`config.mk`:
```
export PLATFORM = asap7
export DESIGN_NAME = mem_ctrl
export DESIGN_NICKNAME = d
export VERILOG_FILES = /design/src/rtl/mem_ctrl_pkg.sv /design/src/rtl/mem_ctrl_ld_ext.sv /design/src/rtl/mem_ctrl.sv
export SDC_FILE = /design/constraint.sdc
export NUM_CORES = 1
export LEC_CHECK = 0
export BUFFER_PORTS_ARGS = -buffer_cell BUFx4_ASAP7_75t_R
export CAP_MARGIN = 40
export CORE_MARGIN = 1
export CORE_UTILIZATION = 62
export CORNER = TC
export CTS_BUF_LIST = BUFx16f_ASAP7_75t_R
export DETAILED_ROUTE_END_ITERATION = 8
export GPL_TIMING_DRIVEN = 0
export HOLD_SLACK_MARGIN = 3.0
export PLACE_DENSITY = 0.88
export SYNTH_ARGS = -nofsm -noshare
export SYNTH_HDL_FRONTEND = slang
export SYNTH_HIERARCHICAL = 1
export SYNTH_MINIMUM_KEEP_SIZE = 0
export SYNTH_SLANG_ARGS = --single-unit
```
`constraint.sdc`:
```
# times in ps, capacitances in fF
create_clock -name clk -period 950 [get_ports clk]
set_input_delay 190 -clock clk [delete_from_list [all_inputs] [get_ports clk]]
set_output_delay 190 -clock clk [all_outputs]
set_load 2 [all_outputs]
```
`src/rtl/mem_ctrl_pkg.sv`:
```
`default_nettype none
// ============================================================================
//  Module      : mem_ctrl_pkg
//  Description : Shared types and constants for the byte-wide RAM arbiter.
//                FSM state encoding, memory access sizes, mem_op bit
//                positions and the transfer-length helper.
//  Revision    : 1.0  initial release
// ============================================================================
package mem_ctrl_pkg;

    localparam int RAM_ADDR_W = 32;

    typedef enum logic [1:0] {
        ST_IDLE = 2'd0,
        ST_BUSY = 2'd1,
        ST_DONE = 2'd2
    } state_e;

    localparam logic [1:0] MEM_SIZE_B = 2'b00;
    localparam logic [1:0] MEM_SIZE_H = 2'b01;
    localparam logic [1:0] MEM_SIZE_W = 2'b10;

    // mem_op = {unsigned, size[1:0]}
    localparam int MEM_OP_UNSIGNED = 2;

    // Number of byte transfers for an access. Size 11 falls into the word case.
    function automatic logic [2:0] xfer_len(input logic is_if, input logic [1:0] size);
        logic [2:0] len;
        if (is_if) begin
            len = 3'd4;
        end else begin
            case (size)
                MEM_SIZE_B: len = 3'd1;
                MEM_SIZE_H: len = 3'd2;
                MEM_SIZE_W: len = 3'd4;
                default:    len = 3'd4;
            endcase
        end
        return len;
    endfunction

endpackage
`default_nettype wire

```
`src/rtl/mem_ctrl_ld_ext.sv`:
```
`default_nettype none
// ============================================================================
//  Module      : mem_ld_ext
//  Description : Combinational size/sign extension of an assembled load word.
//  Ports       : word_i  assembled little-endian word
//                op_i    {unsigned, size[1:0]}
//                data_o  extended load data
//  Revision    : 1.0  initial release
// ============================================================================
module mem_ld_ext
    import mem_ctrl_pkg::*;
(
    input  logic [31:0] word_i,
    input  logic [2:0]  op_i,
    output logic [31:0] data_o
);

    always_comb begin
        data_o = word_i;
        case (op_i[1:0])
            MEM_SIZE_B: data_o = op_i[MEM_OP_UNSIGNED] ? {24'h0, word_i[7:0]}
                                                       : {{24{word_i[7]}}, word_i[7:0]};
            MEM_SIZE_H: data_o = op_i[MEM_OP_UNSIGNED] ? {16'h0, word_i[15:0]}
                                                       : {{16{word_i[15]}}, word_i[15:0]};
            default:    data_o = word_i;
        endcase
    end

endmodule
`default_nettype wire

```
`src/rtl/mem_ctrl.sv`:
```
`default_nettype none
// ============================================================================
//  Module      : mem_ctrl
//  Description : Arbitrates one byte-wide synchronous RAM between instruction
//                fetch and the MEM stage. Each access is sequenced as 1-4
//                byte transfers; loads are assembled little-endian.
//  Ports       : clk/rst            clock, async active-low reset
//                if_*               IF word-read request / result
//                mem_*              MEM load/store request / result
//                stall_o            MEM stage stall
//                ram_*              RAM byte port (read data 1 cycle latency)
//  Revision    : 1.0  initial release
// ============================================================================
module mem_ctrl
    import mem_ctrl_pkg::*;
#(
    parameter int ADDR_W = RAM_ADDR_W
) (
    input  logic              clk,
    input  logic              rst,
    input  logic              if_req_i,
    input  logic [ADDR_W-1:0] if_addr_i,
    input  logic              if_cancel_i,
    output logic              if_done_o,
    output logic [31:0]       if_rdata_o,
    input  logic              mem_req_i,
    input  logic              mem_we_i,
    input  logic [2:0]        mem_op_i,
    input  logic [ADDR_W-1:0] mem_addr_i,
    input  logic [31:0]       mem_wdata_i,
    output logic              mem_done_o,
    output logic [31:0]       mem_rdata_o,
    output logic              stall_o,
    output logic [ADDR_W-1:0] ram_a_o,
    output logic              ram_wr_o,
    output logic [7:0]        ram_dout_o,
    input  logic [7:0]        ram_din_i
);

    state_e            state_q, state_d;
    logic [2:0]        cnt_q, cnt_d;
    logic [2:0]        len_q, len_d;
    logic              owner_if_q, owner_if_d;
    logic              we_q, we_d;
    logic [2:0]        op_q, op_d;
    logic [ADDR_W-1:0] base_q, base_d;
    logic [31:0]       wdata_q, wdata_d;
    logic [31:0]       asm_q, asm_d;
    logic [ADDR_W-1:0] ram_a_q, ram_a_d;
    logic              ram_wr_q, ram_wr_d;
    logic [7:0]        ram_dout_q, ram_dout_d;
    logic              if_done_q, if_done_d;
    logic              mem_done_q, mem_done_d;
    logic [31:0]       if_rdata_q, if_rdata_d;
    logic [31:0]       mem_rdata_q, mem_rdata_d;

    logic [2:0]        w_cnt_nx;
    logic [ADDR_W-1:0] w_addr_nx;
    logic [31:0]       w_asm;
    logic [31:0]       w_ext;

    assign w_cnt_nx  = cnt_q + 3'd1;
    assign w_addr_nx = base_q + {{(ADDR_W-3){1'b0}}, w_cnt_nx};

    // RAM data for the address driven in cycle cnt_q arrives while cnt_q+1,
    // so byte (cnt_q-1) is merged in with the byte currently on ram_din_i.
    always_comb begin
        w_asm = asm_q;
        case (cnt_q)
            3'd1:    w_asm[7:0]   = ram_din_i;
            3'd2:    w_asm[15:8]  = ram_din_i;
            3'd3:    w_asm[23:16] = ram_din_i;
            3'd4:    w_asm[31:24] = ram_din_i;
            default: ;
        endcase
    end

    mem_ld_ext u_ld_ext (
        .word_i (w_asm),
        .op_i   (op_q),
        .data_o (w_ext)
    );

    always_comb begin
        state_d     = state_q;
        cnt_d       = cnt_q;
        len_d       = len_q;
        owner_if_d  = owner_if_q;
        we_d        = we_q;
        op_d        = op_q;
        base_d      = base_q;
        wdata_d     = wdata_q;
        asm_d       = asm_q;
        if_rdata_d  = if_rdata_q;
        mem_rdata_d = mem_rdata_q;
        // RAM strobes and done pulses are zero unless a cycle drives them.
        ram_a_d     = '0;
        ram_wr_d    = 1'b0;
        ram_dout_d  = 8'h00;
        if_done_d   = 1'b0;
        mem_done_d  = 1'b0;

        case (state_q)
            ST_IDLE: begin
                if (mem_req_i) begin
                    state_d    = ST_BUSY;
                    cnt_d      = 3'd0;
                    len_d      = xfer_len(1'b0, mem_op_i[1:0]);
                    owner_if_d = 1'b0;
                    we_d       = mem_we_i;
                    op_d       = mem_op_i;
                    base_d     = mem_addr_i;
                    wdata_d    = mem_wdata_i;
                    asm_d      = 32'h0;
                    ram_a_d    = mem_addr_i;
                    ram_wr_d   = mem_we_i;
                    ram_dout_d = mem_we_i ? mem_wdata_i[7:0] : 8'h00;
                end else if (if_req_i) begin
                    state_d    = ST_BUSY;
                    cnt_d      = 3'd0;
                    len_d      = xfer_len(1'b1, 2'b00);
                    owner_if_d = 1'b1;
                    we_d       = 1'b0;
                    op_d       = 3'b000;
                    base_d     = if_addr_i;
                    asm_d      = 32'h0;
                    ram_a_d    = if_addr_i;
                end
            end

            ST_BUSY: begin
                if (owner_if_q && if_cancel_i) begin
                    state_d = ST_IDLE;
                end else if (we_q) begin
                    cnt_d = w_cnt_nx;
                    if (w_cnt_nx == len_q) begin
                        state_d    = ST_DONE;
                        mem_done_d = 1'b1;
                    end else begin
                        ram_a_d    = w_addr_nx;
                        ram_wr_d   = 1'b1;
                        ram_dout_d = wdata_q[{w_cnt_nx[1:0], 3'b000} +: 8];
                    end
                end else begin
                    cnt_d = w_cnt_nx;
                    asm_d = w_asm;
                    if (w_cnt_nx < len_q) begin
                        ram_a_d = w_addr_nx;
                    end
                    // Last byte lands in the cycle after the final address.
                    if (cnt_q == len_q) begin
                        state_d = ST_DONE;
                        if (owner_if_q) begin
                            if_done_d  = 1'b1;
                            if_rdata_d = w_asm;
                        end else begin
                            mem_done_d  = 1'b1;
                            mem_rdata_d = w_ext;
                        end
                    end
                end
            end

            ST_DONE: state_d = ST_IDLE;

            default: state_d = ST_IDLE;
        endcase
    end

    always_ff @(posedge clk or negedge rst) begin
        if (!rst) begin
            state_q     <= ST_IDLE;
            cnt_q       <= 3'd0;
            len_q       <= 3'd0;
            owner_if_q  <= 1'b0;
            we_q        <= 1'b0;
            op_q        <= 3'b000;
            base_q      <= '0;
            wdata_q     <= 32'h0;
            asm_q       <= 32'h0;
            ram_a_q     <= '0;
            ram_wr_q    <= 1'b0;
            ram_dout_q  <= 8'h00;
            if_done_q   <= 1'b0;
            mem_done_q  <= 1'b0;
            if_rdata_q  <= 32'h0;
            mem_rdata_q <= 32'h0;
        end else begin
            state_q     <= state_d;
            cnt_q       <= cnt_d;
            len_q       <= len_d;
            owner_if_q  <= owner_if_d;
            we_q        <= we_d;
            op_q        <= op_d;
            base_q      <= base_d;
            wdata_q     <= wdata_d;
            asm_q       <= asm_d;
            ram_a_q     <= ram_a_d;
            ram_wr_q    <= ram_wr_d;
            ram_dout_q  <= ram_dout_d;
            if_done_q   <= if_done_d;
            mem_done_q  <= mem_done_d;
            if_rdata_q  <= if_rdata_d;
            mem_rdata_q <= mem_rdata_d;
        end
    end

    assign if_done_o   = if_done_q;
    assign if_rdata_o  = if_rdata_q;
    assign mem_done_o  = mem_done_q;
    assign mem_rdata_o = mem_rdata_q;
    assign ram_a_o     = ram_a_q;
    assign ram_wr_o    = ram_wr_q;
    assign ram_dout_o  = ram_dout_q;
    assign stall_o     = mem_req_i & ~mem_done_q;

endmodule
`default_nettype wire

```
# --- Word-level counts from Yosys, hierarchy flattened ---
# Cells that the tools add are included.
classes:
  reduce_logical: 13
  mux: 62
  n_eq_ne: 14
  magnitude_cmp: 1
  n_addsub: 2
  n_bitwise: 5
  n_shift: 1
ops:
  columns: ["cell", "count"]
  rows:
  - ["2-to-1 mux 32 bit", 14]
  - ["one-hot mux 32 bit (2 select lines)", 3]
  - ["2-to-1 mux 8 bit", 9]
  - ["adder 32 x 3 -> 32 bit", 1]
  - ["indexed part select 32 x 6 -> 8 bit", 1]
  - ["2-to-1 mux 1 bit", 19]
  - ["2-to-1 mux 3 bit", 6]
  - ["one-hot mux 8 bit (2 select lines)", 1]
  - ["2-to-1 mux 2 bit", 6]
  - ["one-hot mux 3 bit (2 select lines)", 2]
  - ["AND reduction 5 bit", 2]
  - ["inequality test 4 bit (second input constant)", 2]
  - ["equality test 2 x 1 -> 1 bit (second input constant)", 3]
  - ["equality test 3 x 2 -> 1 bit (second input constant)", 2]
  - ["equality test 3 bit", 2]
  - ["logical NOT 2 bit", 3]
  - ["AND reduction 3 bit", 2]
  - ["inequality test 2 bit (second input constant)", 2]
  - ["NOT 1 bit", 4]
  - ["one-hot mux 2 bit (2 select lines)", 1]
  - ["AND reduction 2 bit", 2]
  - ["AND reduction 4 bit", 1]
  - ["nonzero test 2 bit", 2]
  - ["adder 3 x 1 -> 3 bit (second input constant)", 1]
  - ["7 further kinds", 7]
word_totals:
  word_cells: 114
  regBits: 216
  output_inout_bits: 108
  in_bits: 113

# --- Depth between registers and ports, before layout ---
# Gate-level depths: netlist of run 1.
logic_depth:
  ltp_word: 6
  mapped_depth: 12
  mapped_depth_nobuf: 10

# --- By module ---
# Netlist of run 1, hierarchy kept.
by_module_without_submodules:
  columns: ["module", "instances", "area_each_um2", "seq_area_each_um2", "cells_each"]
  rows:
  - ["mem_ctrl", 1, 158.616, 81.881, 1101]
  - ["mem_ld_ext", 1, 4.636, 0.000, 44]

# --- Worst setup path after synthesis of run 1 ---
# No wires, ideal clock.
synth_path:
  path_type: "register -> register"
  from: "reg cnt_q[0]"
  to: "reg ram_a_q[23], in the netlist ram_a_o[23]"
  path_buffers: 3
  arrival_time_ps: 450.1
  stages_incl_launch_ff: 13
  t_required_ps: 931.1
  setup_ps: 18.9
  period_less_slack_ps: 469.0
  path_slack_ps: 481.0
  cell_sequence: "DFFASRHQNx1 > BUFx2 > BUFx2 > BUFx2 > XNOR2x2 > FAx1 > INVx1 > FAx1 > NAND2x1 > OR3x1 > OR5x1 > XOR2x2 > AO22x2"
synth_via:
  elab_chain_cells: 6
  word_cells_on_any_way: 9
  cone_classes: "add/sub (2); order compare (1); eq/ne (1); mux (5)"
synth_lines:
  columns: ["element", "line_no", "source"]
  rows:
  - ["from (decl)", "mem_ctrl.sv:41", "logic [2:0] cnt_q, cnt_d;"]
  - ["from (signal assigned)", "mem_ctrl.sv:190", "cnt_q <= cnt_d;"]
  - ["adder 3 x 1 -> 3 bit *", "mem_ctrl.sv:62", "assign w_cnt_nx = cnt_q + 3'd1;"]
  - ["adder 32 x 3 -> 32 bit, or another cell as far along", "mem_ctrl.sv:63", "assign w_addr_nx = base_q + {{(ADDR_W-3){1'b0}}, w_cnt_nx};"]
  - ["2-to-1 mux 32 bit, on equally long branches", "mem_ctrl.sv:147, mem_ctrl.sv:136", null]
  - ["2-to-1 mux 32 bit *", "mem_ctrl.sv:134", "end else if (we_q) begin"]
  - ["2-to-1 mux 32 bit *", "mem_ctrl.sv:132", "if (owner_if_q && if_cancel_i) begin"]
  - ["one-hot mux 32 bit (2 select lines) *", "mem_ctrl.sv:103", "case (state_q)"]
  - ["named net ram_a_d[23]", "mem_ctrl.sv:49", "logic [ADDR_W-1:0] ram_a_q, ram_a_d;"]
  - ["to (signal assigned)", "mem_ctrl.sv:198", "ram_a_q <= ram_a_d;"]
  - ["to (decl)", "mem_ctrl.sv:49", null]
# Mark *: on every way through the listed nets, which the timed path passes. The rest lies on a longest branch.
# A chain may end at the register's enable or synchronous reset.

# --- Worst setup path after layout of run 1 ---
layout_path:
  from: "in mem_req_i"
  to: "out stall_o"
layout_via:
  elab_chain_cells: 1
layout_lines:
  columns: ["element", "line_no", "source"]
  rows:
  - ["from (decl)", "mem_ctrl.sv:26", "input logic mem_req_i,"]
  - ["AND 1 bit", "mem_ctrl.sv:215", "assign stall_o = mem_req_i & ~mem_done_q;"]
  - ["to (decl)", "mem_ctrl.sv:33", "output logic stall_o,"]
# No other way between the ends.

==> run metrics, run 1 <==
Nets 1711; routed wire length on M4 530 um; Area growth syn-to-layout 25.0%; Synth Flop Type DFFASRHQNx1; Min Hold Slack 57.2 ps; Worst R2R Setup Slack 428 ps; Avg Cell Area, Syn 0.143 sq um; Yosys reg bits 216; Worst R2R End ram_a_o[23]$_DFF_PN0_; slowest cell delay on critical path 42 ps; share of layout cells above drive strength 1 0.333; Tcrit/Tclk final 0.571; root buf cell BUFx16f; Mapped Cells 1145; grt ovf 0; Leak 149 nW; CTS H-tree lvls 1; Initial Util 0.633; Clock Tree Buf Depth 3; min Tclk post-route 542 ps; final WL 3.61 mm; unrepaired setup endpoints after global routing no; Yosys cell types 36; crit path DAT 352 ps; Die X 18.2 um; Slew @ Worst Pin 157 ps; crit-path cells BUFx4, BUFx2, BUFx2, AND2x2, BUFx4; routability cong. 0.581; antenna cells 0; IO Port Bufs 219; Final Skew 7.30 ps; Hold Path Class reg -> reg; Syn. warnings 33; wl on M2 1.10 mm; DRT antenna net count 0; cts repair resizes 0; hold path cells 1; Relative slew margins 0.509; Setup TNS Final 0 ps; global-route wire length before repair 5.60 mm; routed wl M3 1.83 mm; via count 12100; Min-Delay Endpoint asm_q[0]$_DFFE_PN0P_; Skew-Pair Late Insertion Delay 68 ps; pwr dens 7300 mW/mm^2; max cap viols 0; Fmax achieved 1840 MHz; asr flop ratio synth 1.00; CTS buffer count 13; register area share after synthesis 0.502; core footprint 258 sq um; CTS clk-pin slew, worst paths 17 ps; Final Hold Viols 0; VDD IR max 4.04 mV; number of global-route vias before repair 11200; initial DRC count 352; startpoint types input port; CTS Sinks 216; Critical Path RT 760 ps; GRT Total Usage 0.130; outcome completed; Post-CTS Hold Buffers 0; Vias/cell 7.02; largest net degree at the start of global routing 80; Crit Path Class in -> out; Max FO, Critical Path 10; Setup violations, final 0; Rows 59; depth of the worst register-to-register path 12; HPWL after DPL 2.77 mm; postcts setup bufs 0; Slew Limit Fails 0; Netlist Area Pre-Place 163 sq um; Die ar. 332 sq um; TritonCTS clock tree built; drt drc 0; First-pass DRT Iterations 4; crit path max-delay cell type BUFx2; hold wc startpoint asm_q[0]$_DFFE_PN0P_; Top-Level Pins 221; critical path endpoint category primary output; Die Height 18.2 um; wire per inst 2.10 um; Worst R2R Start cnt_q[0]$_DFFE_PN0P_
-- cell usage in the layout (no fill, tap or decap), types with 12 or more instances in the layout --
| cell type | instances |
|---|---|
| OR4x1 | 16 |
| OR2x2 | 52 |
| AO32x1 | 29 |
| OAI21x1 | 16 |
| AO22x2 | 12 |
| OR3x1 | 15 |
| INVx1 | 180 |
| AND2x2 | 40 |
| TIEHIx1 | 216 |
| BUFx16f | 13 |
| AO22x1 | 23 |
| OA21x2 | 67 |
| OAI22x1 | 32 |
| NOR2x1 | 96 |
| NAND2x1 | 48 |
| BUFx2 | 80 |
| XOR2x2 | 16 |
| DFFASRHQNx1 | 216 |
| BUFx4 | 218 |
| AO21x1 | 153 |
-- logic make-up after synthesis --
logic type                 Yosys count  synth area share
AOI/OAI and AO/OA                  347             0.226
xor gates and xnor gates            21            0.0207
adders and majority gates            2           0.00250
buffers and inverters              266            0.0882
DFF                                216             0.502
other                                1          0.000268
and+or+nand+nor                    292             0.161
-- cell usage after synthesis (5+ instances only) --
master       count  area [sq um]
OR5x1           10          1.17
OAI22x1         32          4.67
AO21x1         153          13.4
OAI21x1         16          1.87
BUFx2           80          5.83
OR4x1           16          1.63
INVx1          178          7.79
NOR2x1          96          8.40
AO32x1          29          3.38
AO22x2          12          1.75
NAND2x1         48          4.20
OA211x2         10          1.17
XOR2x2          16          2.57
OR3x1           15          1.31
AO22x1          23          3.02
OA21x2          67          6.84
AND2x2          40          3.50
OR2x2           52          4.55
BUFx3            5         0.437
DFFASRHQNx1    216          81.9
AND3x1           9         0.787
-- worst max-delay path: cells and delay by family --
family | cells | cell delay, ps
buf+inv | 4 | 129
simple gates | 1 | 30
-- layout make-up --
| class | count | area [sq um] |
|---|---|---|
| clock inverters | 8 | 0.481 |
| plain buffers | 87 | 6.56 |
| inverters | 179 | 7.84 |
| tie cells | 216 | 9.45 |
| repair buffers | 221 | 23.3 |
| multi-input cells | 662 | 66.9 |
| clock buffers | 13 | 4.17 |
| well taps | 118 | 3.44 |
| fillers | 1300 | 54.0 |
| flip-flops and latches | 216 | 81.9 |
-- routing by layer --
layer / part of all wire / vias up / global-route usage
M5: 0.040 / 0 / 0.0319
M1: - / 4431 / -
M7: 0 / - / 0
M3: 0.51 / 991 / 0.278
M4: 0.15 / 141 / 0.0396
M2: 0.30 / 6517 / 0.290
M6: 0 / 0 / 0
-- how the worst max path moves through the flow --
stage	end	slack, ps	start
after global routing	stall_o	404	mem_req_i
after detailed placement	stall_o	409	mem_req_i
final	stall_o	408	mem_req_i
after global placement	stall_o	409	mem_req_i
after floorplan	ram_a_o[23]$_DFF_PN0_	481	cnt_q[0]$_DFFE_PN0P_
after CTS	stall_o	409	mem_req_i
-- state kept, by name, summed over array words and instances, names as in the netlist --
signal and flops:
ram_a_o 32, wdata_q 32, ram_dout_o 8, len_q 3, owner_if_q 1, state_q 2, op_q 3, mem_done_o 1
we_q 1, cnt_q 3, ram_wr_o 1, base_q 32, mem_rdata_o 32, if_rdata_o 32, asm_q 32, if_done_o 1
-- stage by stage --
| step | area [sq um] | setup slack [ps] | utilization | total power [mW] | cells |
|---|---|---|---|---|---|
| 3_5_place_dp | 199 | 409 | 0.773 | 1.30 | 1699 |
| 2_1_floorplan | 173 | 481 | - | 1.10 | 1360 |
| 5_1_grt | 204 | 404 | 0.791 | 1.54 | 1720 |
| 3_3_place_gp | 198 | 409 | 0.769 | 1.28 | 1697 |
| 6_report | 204 | 408 | 0.791 | 1.49 | 1720 |
| 4_1_cts | 204 | 409 | 0.791 | 1.49 | 1720 |
-- report_power, final --
group | internal, mW | switching, mW
clock network | 0.0974 | 0.0926
registers | 0.418 | 0.0839
logic | 0.389 | 0.407
Note: power is estimated with default switching activity, not from simulation.
==> run 2, diff against run 1 <==
- ABC_AREA: unset -> 1
- CORE_UTILIZATION: 62 -> 52
- PLACE_DENSITY: 0.88 -> 0.79
- clock period: 950 -> 450 ps (I/O delays scaled with it)
==> run metrics, run 2 <==
routability cong. 0.580; Avg Cell Area, Syn 0.134 sq um; CTS H-tree lvls 1; drt drc 0; Critical Path RT 497 ps; critical path endpoint category flip-flop; Final Util 0.664; Setup TNS Final 0 ps; Setup violations, final 0; Netlist Area Pre-Place 171 sq um; CTS buffer count 14; HPWL after DPL 2.90 mm; Vias/cell 6.69; Final Hold Viols 0; Final Skew 6.38 ps; register area 81.9 sq um; Hold Path Class in -> async; Area growth syn-to-layout 25.0%; unrepaired setup endpoints after global routing no; Mapped Cells 1276; startpoint types flip-flop; TritonCTS clock tree built; Syn. warnings 33; GRT Total Usage 0.111; Nets 1845; most frequent cells in the layout INVx1 (228), AO21x1 (221), BUFx4 (219); Worst R2R Setup Slack 28 ps; number of global-route vias before repair 11500; cts repair resizes 0; Top-Level Pins 221; Yosys reg bits 216; CTS Sinks 216; Die X 20.1 um; crit path DAT 469 ps; Post-CTS Hold Buffers 0; Die ar. 406 sq um; share of the synthesized area in the top cell type 0.478; grt ovf 0; Tcrit/Tclk final 0.939; Crit Path Class reg -> reg; postcts setup bufs 0; Max FO, Critical Path 10; CTS clk-pin slew, worst paths 16 ps; First-pass DRT Iterations 4; antenna cells 0; Yosys cell types 37; Initial Util 0.531; VDD IR max 4.77 mV; Area contributors post-synth DFFASRHQNx1 (48%), AO21x1 (11%), NOR2x1 (6.5%), INVx1 (5.7%), AND2x2 (4.5%); root buf cell BUFx16f; register area share after synthesis 0.478; multi-input logic area 72.9 sq um; non-filler cells, final 1870; Clock Tree Buf Depth 3; synth cell count leaders INVx1 (225), AO21x1 (221), DFFASRHQNx1 (216), NOR2x1 (128), AND2x2 (88); Die Height 20.1 um; Skew-Pair Late Insertion Delay 68 ps; Fill cells 1715; Rows 66; largest net degree at the start of global routing 63; initial DRC count 333; Fmax achieved 2370 MHz; DRT antenna net count 0; outcome completed; Leak 157 nW; wire per inst 1.99 um; dominant cell type by area after synthesis DFFASRHQNx1; share of layout cells above drive strength 1 0.288; Relative slew margins 0.636; core footprint 322 sq um; via count 12500; min Tclk post-route 422 ps; most common cell after layout, fill and taps aside INVx1; final WL 3.71 mm; placed cell count 1846; pwr dens 15700 mW/mm^2; placed cell area 208 sq um; max cap viols 0; IO Port Bufs 220; Final Cell Area 214 sq um; global-route wire length before repair 5.89 mm; Slew Limit Fails 0; Synth Flop Type DFFASRHQNx1; asr flop ratio synth 1.00; Slew @ Worst Pin 116 ps; count leader, synth INVx1
## run 2: cell types whose count changed after synthesis, sizes merged, moves of 34 or more
cell and delta:
AO21 +70, OR2 -50, AND2 +48, INV +48
AND3 +43, OAI21 +36, NOR2 +34
## run 2: worst paths after layout
path | startpoint | end | cells past startpoint
worst max-delay path | cnt_q[0]$_DFFE_PN0P_ | ram_a_o[29]$_DFF_PN0_ | 12
worst min-delay path | rst | mem_rdata_o[21]$_DFFE_PN0P_ | 1
worst max register to register | cnt_q[0]$_DFFE_PN0P_ | ram_a_o[29]$_DFF_PN0_ | 12
worst min register to register | base_q[31]$_DFFE_PN0P_ | base_q[31]$_DFFE_PN0P_ | 1
max in group asynchronous | rst | ram_a_o[11]$_DFF_PN0_ | 2
min in group clk | mem_wdata_i[24] | wdata_q[24]$_DFFE_PN0P_ | 2
## run 2: worst max-delay path, stage by stage (launching register included)
cell         delay (ps)
DFFASRHQNx1          59
BUFx4f               31
BUFx2                39
NAND2x1              25
FAx1                 21
INVx1                25
NOR2x1               21
INVx1                16
AOI21x1              38
NAND3x1              50
NOR3x1               31
AND2x2               28
OAI21x1              11
## run 2: cell type report
cell class                 instances  area share
multi-input combinational        758       0.341
tap                              132      0.0180
tie                              216      0.0441
inverter                         227      0.0465
buffer                            74      0.0307
timing repair buffer             223       0.111
sequential                       216       0.383
clock inverter                     9     0.00375
clock buffer                      15      0.0225
## run 2: through the flow
stage | setup slack, ps | total power, mW | hold slack (ps)
3_3_place_gp | 19.4 | 2.89 | 62.7
3_5_place_dp | 18.3 | 2.91 | 63.8
2_1_floorplan | 71.1 | 2.46 | 60.0
4_1_cts | 13.4 | 3.35 | 19.6
6_report | 27.6 | 3.35 | 18.1
5_1_grt | 2.82 | 3.47 | 17.4
## run 2: cell families (layout without fill, tap and decap cells)
| kind of cell | count (synthesis) | count (layout) | share of synthesized area |
|---|---|---|---|
| adders and majority gates | 2 | 2 | 0.00238 |
| AOI/OAI and AO/OA | 349 | 349 | 0.197 |
| xor gates and xnor gates | 21 | 21 | 0.0197 |
| other | 1 | 216 | 0.000255 |
| DFF | 216 | 216 | 0.478 |
| buffers and inverters | 301 | 548 | 0.0965 |
| and+or+nand+nor | 386 | 386 | 0.207 |
## run 2: where the power goes
part	total (mW)	switching [mW]	internal [mW]
clock	0.446	0.208	0.238
combinational	1.82	0.939	0.882
sequential	1.08	0.179	0.905
total	3.35	1.33	2.02
## run 2: per-layer routing
| layer | GRT usage | routed length, um | part of all wire | up-vias |
|---|---|---|---|---|
| M1 | - | - | - | 4676 |
| M2 | 0.262 | 1290 | 0.35 | 6755 |
| M3 | 0.228 | 1820 | 0.49 | 927 |
| M4 | 0.0267 | 463 | 0.12 | 146 |
| M5 | 0.0246 | 137 | 0.037 | 2 |
| M6 | 0 | 0 | 0 | 0 |
| M7 | 0 | 0 | 0 | - |
==> run 3, diff against run 2 <==
- PLACE_DENSITY: 0.79 -> unset
- PLACE_DENSITY_LB_ADDON: unset -> 0.08
==> run metrics, run 3 (synthesis gave the netlist of run 2 again) <==
Psw 1.32 mW; Final Skew 6.22 ps; Vias/cell 6.61; startpoint types flip-flop; M4 usage 0.0310; largest net degree at the start of global routing 84; Area growth syn-to-layout 24.6%; Clock power frac 0.133; Pint 2.02 mW; via count 12300; multi-input logic area 72.9 sq um; Relative slew margins 0.449; Fmax achieved 2330 MHz; Initial Util 0.531; Critical Path RT 497 ps; Setup violations, final 0; core footprint 322 sq um; min Tclk post-route 430 ps; non-filler cells, final 1867; number of global-route vias before repair 11700; TritonCTS clock tree built; pwr dens 15700 mW/mm^2; Final Hold Viols 0; First-pass DRT Iterations 4; DRT antenna net count 0; routed wl M3 1.83 mm; share of layout cells above drive strength 1 0.288; Post-CTS Hold Buffers 0; root buf cell BUFx16f; Slew Limit Fails 0; depth of the worst register-to-register path 12; VDD IR max 5.42 mV; Die Height 20.1 um; sw frac 0.395; Leak 156 nW; Skew-Pair Late Insertion Delay 68 ps; CTS H-tree lvls 1; placed cell count 1845; Tcrit/Tclk final 0.955; HPWL after DPL 2.90 mm; CTS Sinks 216; grt ovf 0; global route hottest layer M2; M2 track demand over resource 0.255; Rows 66; M3 GRT Util 0.230; routed wire length on M4 431 um; most common cell after layout, fill and taps aside INVx1; initial DRC count 290; drt drc 0; Die X 20.1 um; outcome completed; crit path DAT 477 ps; wl on M2 1.30 mm; register area 81.9 sq um; most frequent cells in the layout INVx1 (226), AO21x1 (221), BUFx4 (219); IO Port Bufs 220; unrepaired setup endpoints after global routing no; routability cong. 0.561; global-route wire length before repair 5.90 mm; antenna cells 0; final WL 3.72 mm; max cap viols 0; Die ar. 406 sq um; Slew @ Worst Pin 176 ps; Fill cells 1823; Flop pwr share 0.323; CTS buffer count 14; Hold Path Class in -> async; Max FO, Critical Path 10; critical path endpoint category flip-flop; Top-Level Pins 221; Setup TNS Final 0 ps; Crit Path Class reg -> reg; Nets 1844; Comb power frac 0.544; Clock Tree Buf Depth 3; wire per inst 1.99 um; GRT Total Usage 0.111; CTS clk-pin slew, worst paths 16 ps
[run 3: cell types whose count changed in the layout (fill, tap and decap cells not counted), sizes merged]
cell,delta
INV,-2
BUF,-1
[run 3: layout make-up]
type | count | share of cell area
clock inverter | 7 | 0.00321
tap | 132 | 0.0180
clock buffer | 15 | 0.0225
inverter | 227 | 0.0467
buffer | 74 | 0.0307
timing repair buffer | 222 | 0.110
tie | 216 | 0.0443
sequential | 216 | 0.384
multi-input combinational | 758 | 0.341
[run 3: final timing paths]
kind	slack [ps]	from	endpoint
max	20	cnt_q[1]$_DFFE_PN0P_	mem_rdata_o[23]$_DFFE_PN0P_
min	33	rst	wdata_q[18]$_DFFE_PN0P_
max reg2reg	20	cnt_q[1]$_DFFE_PN0P_	mem_rdata_o[23]$_DFFE_PN0P_
min reg2reg	62	base_q[30]$_DFFE_PN0P_	base_q[30]$_DFFE_PN0P_
max in group asynchronous	280	rst	base_q[29]$_DFFE_PN0P_
min in group clk	50	mem_wdata_i[21]	wdata_q[21]$_DFFE_PN0P_
[run 3: metal layers]
| metal | share of wire | vias to the layer above |
|---|---|---|
| M3 | 0.49 | 850 |
| M4 | 0.12 | 138 |
| M6 | 0 | 0 |
| M2 | 0.35 | 6672 |
| M1 | - | 4672 |
| M5 | 0.042 | 0 |
| M7 | 0 | - |
[run 3: power by group through the flow]
stage	sequential, mW	combinational [mW]	clock [mW]
after CTS	1.08	1.82	0.447
after global routing	1.10	1.91	0.462
after global placement	1.09	1.80	0
after floorplan	1.07	1.39	0
after detailed placement	1.09	1.82	0
final	1.08	1.82	0.444
[run 3: repair_timing]
item,4_1_cts,5_1_grt
gates resized for setup,0,1
setup buffers,0,0
endpoints found under the setup margin,0,10
[run 3: worst max-delay path: stages, from the launching register on]
cell and delay, ps:
DFFASRHQNx1 55, BUFx3 31, INVx1 14, NAND2x1 41
NOR2x2 41, BUFx3 41, NOR2x1 13, AO21x1 31
AND2x2 26, NOR2x1 34, BUFx6f 38, OAI21x1 14
OA21x2 23
[run 3: metrics by stage]
stage	total power, mW	worst slack, ps	instance area [sq um]	util	hold WS [ps]
after global placement	2.89	21.1	207	0.642	62.5
after detailed placement	2.91	17.4	208	0.645	63.8
final	3.35	20.3	213	0.662	33.3
after CTS	3.35	13.5	213	0.662	32.2
after floorplan	2.46	71.1	181	-	60.0
after global routing	3.47	2.97	213	0.662	32.6
